===== config.mk =====
export PLATFORM = ihp-sg13g2
export DESIGN_NAME = id_stage_p
export DESIGN_NICKNAME = d
export VERILOG_FILES = /design/src/rtl/id_stage_p.sv
export SDC_FILE = /design/constraint.sdc
export NUM_CORES = 2
export LEC_CHECK = 0
export ABC_CLOCK_PERIOD_IN_PS = 3200
export BUFFER_PORTS_ARGS = -buffer_cell sg13g2_buf_1
export CORE_ASPECT_RATIO = 0.8
export CORE_MARGIN = 22
export CORE_UTILIZATION = 30
export CTS_CLUSTER_DIAMETER = 30
export DETAILED_ROUTE_END_ITERATION = 6
export PLACE_DENSITY_LB_ADDON = 0.3
export SKIP_LAST_GASP = 1
export SLEW_MARGIN = 25
export SYNTH_ARGS = -nofsm -noshare
export SYNTH_HDL_FRONTEND = slang
export SYNTH_SLANG_ARGS = --single-unit
export TNS_END_PERCENT = 30

===== constraint.sdc =====
create_clock -name clk -period 3.2 [get_ports clk]
set_input_delay 0.48 -clock clk [delete_from_list [all_inputs] [get_ports clk]]
set_output_delay 0.48 -clock clk [all_outputs]
set_load 0.01 [all_outputs]

===== src/rtl/id_stage_p.sv =====
// id_stage_p: parametrised decode stage feeding the ID/EX boundary.
// Decodes the instruction, sign-extends the immediate, reads two operands
// from an internal register file, and registers everything into the ID/EX
// slot. It handles load-use stalls with bubble insertion, branch flushes,
// and a hard-wired zero register.
// Optional: define ID_WB_BYPASS_EN to make the register-file read ports
// write-through, so a same-cycle write-back value is forwarded.
module id_stage_p #(
   parameter int XLEN   = 32,
   parameter int REG_AW = 5,
   parameter int IMM_W  = 16
) (
   input  logic              clk,
   input  logic              rst_n,
   input  logic [31:0]       instr_in,
   input  logic [XLEN-1:0]   pc_in,
   input  logic              valid_in,
   input  logic              flush,
   input  logic              wb_en,
   input  logic [REG_AW-1:0] wb_addr,
   input  logic [XLEN-1:0]   wb_data,
   output logic              stall_out,
   output logic              valid_out,
   output logic [31:0]       instr_out,
   output logic [XLEN-1:0]   pc_out,
   output logic [5:0]        opcode_out,
   output logic [XLEN-1:0]   imm_out,
   output logic [XLEN-1:0]   val_rs_out,
   output logic [XLEN-1:0]   val_rt_out,
   output logic [REG_AW-1:0] rwd_out
);

   // Opcode encodings shared with the rest of the pipeline (def.v values).
   localparam logic [5:0] OP_SDW  = 6'b101011;
   localparam logic [5:0] OP_BEQ  = 6'b000100;
   localparam logic [5:0] OP_LDW  = 6'b100011;
   localparam logic [5:0] OP_JUMP = 6'b000010;
   localparam int         NREG    = 1 << REG_AW;

   logic [XLEN-1:0]   rf_q [NREG];

   logic              valid_q;
   logic [31:0]       instr_q;
   logic [XLEN-1:0]   pc_q;
   logic [5:0]        opc_q;
   logic [XLEN-1:0]   imm_q;
   logic [XLEN-1:0]   rs_q;
   logic [XLEN-1:0]   rt_q;
   logic [REG_AW-1:0] rwd_q;

   logic [5:0]        opc_d;
   logic              is_mem_br;
   logic              no_dst;
   logic [REG_AW-1:0] src_a, src_b, dst_d;
   logic [XLEN-1:0]   imm_d;
   logic [XLEN-1:0]   rs_d, rt_d;
   logic              hz;
   logic              bubble;

   // Field decode: store/branch/load take operand B from the rt field.
   always_comb begin
      opc_d     = instr_in[31:26];
      is_mem_br = (opc_d == OP_SDW) || (opc_d == OP_BEQ) || (opc_d == OP_LDW);
      no_dst    = (opc_d == OP_SDW) || (opc_d == OP_BEQ) || (opc_d == OP_JUMP);
      src_a     = REG_AW'(instr_in[20:16]);
      src_b     = is_mem_br ? REG_AW'(instr_in[25:21]) : REG_AW'(instr_in[15:11]);
      dst_d     = no_dst ? '0 : REG_AW'(instr_in[25:21]);
      imm_d     = XLEN'($signed(instr_in[IMM_W-1:0]));
   end

   // Operand read; r0 is hard-wired to zero.
   always_comb begin
      rs_d = (src_a == '0) ? '0 : rf_q[src_a];
      rt_d = (src_b == '0) ? '0 : rf_q[src_b];
`ifdef ID_WB_BYPASS_EN
      if (wb_en && (wb_addr != '0) && (wb_addr == src_a)) rs_d = wb_data;
      if (wb_en && (wb_addr != '0) && (wb_addr == src_b)) rt_d = wb_data;
`endif
   end

   // Load-use hazard against the load sitting in ID/EX; jumps read nothing.
   always_comb begin
      hz = valid_in && valid_q && (opc_q == OP_LDW) && (rwd_q != '0) &&
           ((rwd_q == src_a) || (rwd_q == src_b)) && (opc_d != OP_JUMP);
      bubble    = flush || hz || !valid_in;
      stall_out = hz && !flush;
   end

   // Register file write port; r0 writes are dropped.
   always_ff @(posedge clk or negedge rst_n) begin
      if (!rst_n) begin
         for (int i = 0; i < NREG; i++) rf_q[i] <= '0;
      end else if (wb_en && (wb_addr != '0)) begin
         rf_q[wb_addr] <= wb_data;
      end
   end

   // ID/EX boundary: a bubble zeroes the whole slot.
   always_ff @(posedge clk or negedge rst_n) begin
      if (!rst_n) begin
         valid_q <= 1'b0;
         instr_q <= '0;
         pc_q    <= '0;
         opc_q   <= '0;
         imm_q   <= '0;
         rs_q    <= '0;
         rt_q    <= '0;
         rwd_q   <= '0;
      end else if (bubble) begin
         valid_q <= 1'b0;
         instr_q <= '0;
         pc_q    <= '0;
         opc_q   <= '0;
         imm_q   <= '0;
         rs_q    <= '0;
         rt_q    <= '0;
         rwd_q   <= '0;
      end else begin
         valid_q <= 1'b1;
         instr_q <= instr_in;
         pc_q    <= pc_in;
         opc_q   <= opc_d;
         imm_q   <= imm_d;
         rs_q    <= rs_d;
         rt_q    <= rt_d;
         rwd_q   <= dst_d;
      end
   end

   assign valid_out  = valid_q;
   assign instr_out  = instr_q;
   assign pc_out     = pc_q;
   assign opcode_out = opc_q;
   assign imm_out    = imm_q;
   assign val_rs_out = rs_q;
   assign val_rt_out = rt_q;
   assign rwd_out    = rwd_q;

endmodule

## Word level (Yosys, flattened, before mapping)

Cells that the tools add are included.
Widths: inputs -> output; s select.

| storage, ports and cells | value |
|---|---|
| flip-flop bits (word level) | 1196 |
| output and inout bits | 173 |
| logic and storage cells | 96 |

| cells by class | value |
|---|---|
| reductions and logical operators | 20 |
| magnitude comparators | 4 |
| eq/ne operators | 8 |
| bitwise operators | 3 |
| multiplexer cells | 21 |

Operators by type and width:

| kind | count |
|---|---|
| $bwmux 1024 | 1 |
| $mux 32 | 12 |
| $bmux 32 s5 | 2 |
| $demux 32 s5 | 1 |
| $eq 6x6->1 const B | 3 |
| $ge 6x6->1 const B | 3 |
| $not 5->6 | 3 |
| $mux 5 | 3 |
| $eq 5x5->1 | 2 |
| $logic_not 5->1 | 2 |
| $reduce_bool 5->1 | 2 |
| $logic_and 1x1->1 | 8 |
| $eq 6x2->1 const B | 1 |
| $eq 6x3->1 const B | 1 |
| $logic_or 1x1->1 | 6 |
| $lt 6x1->1 const B | 1 |
| $mux 6 | 1 |
| $ne 6x2->1 const B | 1 |
| $logic_not 1->1 | 2 |
| $mux 1 | 1 |

## Longest topological paths before layout

| depth | value |
|---|---|
| depth in word-level cells | 11 |
| depth in mapped cells | 16 |
| mapped depth without buffers | 9 |

## Worst setup path after synthesis

OpenSTA, ideal clock, no wires.

| path | value |
|---|---|
| path type | input-to-output |
| from | input instr_in[27] |
| to | output stall_out |
| slack | 1.080 ns |
| cell stages on the path | 12 |
| arrival | 1.640 ns |
| cell sequence | nor2b_2 > buf_2 > and3_1 > buf_4 > nor2_1 > buf_4 > mux2_1 > buf_8 > xnor2_1 > nand3_1 > o21ai_1 > and3_1 |

| between the ends | value |
|---|---|
| cells in the longest elaborated chain, start to end | 9 |

Ends and longest elaborated chain:

| element | line | text |
|---|---|---|
| start, declared | 15 | `input logic [31:0] instr_in,` |
| $eq 6x6->1 or $eq 6x3->1 (tied branches) | 63 | `is_mem_br = (opc_d == OP_SDW) \|\| (opc_d == OP_BEQ) \|\| (opc_d == OP_LDW);` |
| $logic_or 1x1->1 (2 in series) | 63 |  |
| $mux 5 | 66 | `src_b = is_mem_br ? REG_AW'(instr_in[25:21]) : REG_AW'(instr_in[15:11]);` |
| $eq 5x5->1 | 84 | `((rwd_q == src_a) \|\| (rwd_q == src_b)) && (opc_d != OP_JUMP);` |
| $logic_or 1x1->1 | 84 |  |
| $logic_and 1x1->1 | 83 | `hz = valid_in && valid_q && (opc_q == OP_LDW) && (rwd_q != '0) &&` |
| $logic_and 1x1->1 (*) | 84 |  |
| $logic_and 1x1->1 (*) | 86 | `stall_out = hz && !flush;` |
| end, declared | 22 | `output logic stall_out,` |

Every way passes the cells marked *; elsewhere a longest branch is shown, timed or not.

## Worst setup path in the final report

| path | value |
|---|---|
| from | input instr_in[26] |
| to | output stall_out |

Same word-level chain as after synthesis.

==> impl_metrics.env <==
export IMPL_status="finished, violations left"
export IMPL_violations="fanout limit"
export IMPL_die_h_um=573
export IMPL_postCtsSetupRepairBufs=0
export IMPL_pwr_share_comb_pct=9.0
export IMPL_antenna_left=0
export IMPL_synth_cell_type_count=37
export IMPL_drv_fanout=2
export IMPL_cts_inserted_buffers=401
export IMPL_start_kind="primary input"
export IMPL_synthSimpleGateAreaFrac_pct=2.80
export IMPL_synth_xor_area_share_pct=0.111
export IMPL_synthesis_instances=3960
export IMPL_root_buffer="buf_16"
export IMPL_die_w_um=705
export IMPL_initial_core_util_pct=30.2
export IMPL_synth_area_mux_share_pct=37.2
export IMPL_via_count=38421
export IMPL_drive_gt1_share_pct=14.5
export IMPL_tapcell_inserted=0
export IMPL_synth_top_area_share_pct=52.6
export IMPL_syn_area_mm2=0.105
export IMPL_p_per_area_mw_per_mm2=422
export IMPL_wl_um=285000
export IMPL_placedCellCount=4586
export IMPL_synth_warnings=1
export IMPL_placed_area_mm2=0.110
export IMPL_ys_top_cells_by_count="mux2_1, dfrbpq_1, buf_1"
export IMPL_dp_hpwl_um=210000
export IMPL_cts_resized=0
export IMPL_synthFlopType="dfrbpq_1"
export IMPL_finalPower_mw=55.3
export IMPL_synth_comb_area_leader="multiplexers"
export IMPL_ys_seq_area_share_pct=52.6
export IMPL_arrival_ns=2.43
export IMPL_crit_fanout=6
export IMPL_hold_path_depth=2
export IMPL_leakagePower_nw=14700
export IMPL_rsz0062_at_grt="false"
export IMPL_ir_drop_uv=8610
export IMPL_grt_pass1_vias=42021
export IMPL_area_growth_pct=25.1
export IMPL_stdcell_count=5257
export IMPL_wire_per_inst_um=54.2
export IMPL_io_buffers=278
export IMPL_clk_latency_ns=0.48
export IMPL_grt_max_degree=17
export IMPL_worstHoldPathType="in2reg"
export IMPL_hold_viol=0
export IMPL_grt_overflow=0
export IMPL_postSynthNetCount=4066
export IMPL_synth_compound_area_share_pct=2.77
export IMPL_cts_tree="built"
export IMPL_finalSetupTns_ns=0
export IMPL_clock_fmax_mhz=344
export IMPL_num_io_pins=279
export IMPL_avgSynthCellArea_um2=26.5
export IMPL_relSlewSlack_pct=49.6
export IMPL_vias_per_cell=7.31
export IMPL_cts_reportedPaths_clkPinSlew_ns=0.02
export IMPL_swShare_pct=18.4
export IMPL_internal_power_mw=45.1
export IMPL_grt_pass1_wl_um=394000
export IMPL_cp_required_ns=2.72
export IMPL_antenna_found_initial=5
export IMPL_hold_slack_ns=0.192
export IMPL_seqPwrFrac_pct=42.7
export IMPL_crit_type="in2out"
export IMPL_cts_max_level=6
export IMPL_grtUsageTotal_pct=8.85
export IMPL_drcViolationCount=0
export IMPL_clock_skew_ns=0.0520
export IMPL_yosys_cell_count_top_type="mux2_1"
export IMPL_clockPowerShare_pct=48.3
export IMPL_cap_violations=0
export IMPL_reg2reg_depth=11
export IMPL_drt_iter0_markers=2030
export IMPL_rows=139
export IMPL_end_kind="output port"
export IMPL_fin_nets=5135
export IMPL_p_switching_mw=10.2
export IMPL_drtPass1Iterations=5
export IMPL_finalInstanceArea_mm2=0.131
export IMPL_worst_pin_slew_ns=1.26
export IMPL_finalCritPeriodShare_pct=90.9
export IMPL_die_area_mm2=0.404
export IMPL_slew_violations=0
export IMPL_fin_crit_ns=2.91
export IMPL_clockBufferDepth=4
export IMPL_setup_violations=0
export IMPL_fill_cells=20228
export IMPL_cts_sink_count=1126
export IMPL_yosys_area_top_type="dfrbpq_1"
export IMPL_core_region_area_mm2=0.347
export IMPL_gp_congestion=0.470
export IMPL_ys_ff_latch=1126
export IMPL_synthTopCellsByArea="dfrbpq_1, mux2_1, mux4_1"
==> metal layers <==
layer / track usage, % / wire length, µm / up-vias
Metal3: 15.7 / 139000 / 645
Metal2: 19.8 / 140000 / 19046
Metal1: - / - / 18722
Metal4: 0.163 / 5000 / 8
Metal5: 0 / 32 / -
==> registers in the layout, summed over array words and instances, names as in the netlist <==
register	cells
val_rt_out	32
instr_out	19
val_rs_out	32
rf_q	992
pc_out	32
rwd_out	5
opcode_out	5
valid_out	1
imm_out	8
==> power groups by stage <==
stage,clock network [mW],logic (mW),registers (mW)
after floorplan,0,3.68,23.2
after detailed placement,0,4.91,23.7
after global placement,0,4.90,23.7
final,26.7,4.98,23.6
after CTS,26.7,4.96,23.6
after global routing,27.5,5.35,23.8
==> layout make-up <==
cell class / instances / area, µm² / share of cell area [%]
Antenna cell: 1 / 5.44 / 0.00415
Inverter: 46 / 265 / 0.202
Clock buffer: 457 / 19600 / 14.9
Sequential cell: 1126 / 55200 / 42.0
Multi-Input combinational cell: 2261 / 45000 / 34.3
Clock inverter: 173 / 1170 / 0.889
Timing Repair Buffer: 1193 / 10100 / 7.67
==> critical path, cell delays in order <==
cell and delay, ns:
dlygate4sd3_1 0.36, buf_1 0.10, and2_1 0.10, and3_1 0.14, nor2_1 0.27, mux2_1 0.33, xnor2_1 0.14, nand3_1 0.12
o21ai_1 0.14, and3_1 0.16, buf_1 0.10
==> logic make-up after synthesis <==
family | count (synthesis)
compound gates | 256
simple gates | 302
buf+inv | 573
flops | 1126
xor+xnor | 8
mux | 1695
==> worst paths after layout <==
| path | from | slack (ns) | endpoint |
|---|---|---|---|
| max in group asynchronous | rst_n | 1.29 | rf_q[97]$_DFFE_PN0P_ |
| min reg2reg | rf_q[111]$_DFFE_PN0P_ | 0.33 | rf_q[111]$_DFFE_PN0P_ |
| max | instr_in[26] | 0.29 | stall_out |
| min | pc_in[22] | 0.19 | pc_out[22]$_DFF_PN0_ |
| max reg2reg | opcode_out[3]$_DFF_PN0_ | 1.17 | val_rt_out[1]$_DFF_PN0_ |
| min in group asynchronous | rst_n | 0.94 | rf_q[214]$_DFFE_PN0P_ |
==> stage by stage <==
stage | setup slack (ns) | utilization (%)
6_report | 0.290 | 37.8
3_3_place_gp | 0.284 | 31.6
3_5_place_dp | 0.233 | 31.6
4_1_cts | 0.607 | 37.6
5_1_grt | 0.162 | 37.8
2_1_floorplan | 1.08 | -
==> what timing repair did <==
item,4_1_cts,5_1_grt
endpoints found under the hold margin,3,45
setup endpoints to repair,0,0
hold buffers,3,37
==> layout by cell type, fill, tap and decap left out, types with 74 or more instances in the layout <==
cell type  instances
buf_2            137
inv_2             74
inv_1            127
buf_8             83
dfrbpq_1        1126
buf_16           404
a22oi_1          181
and2_1            91
buf_1            947
mux4_1           416
mux2_1          1279
(Power assumes the default switching activity.)
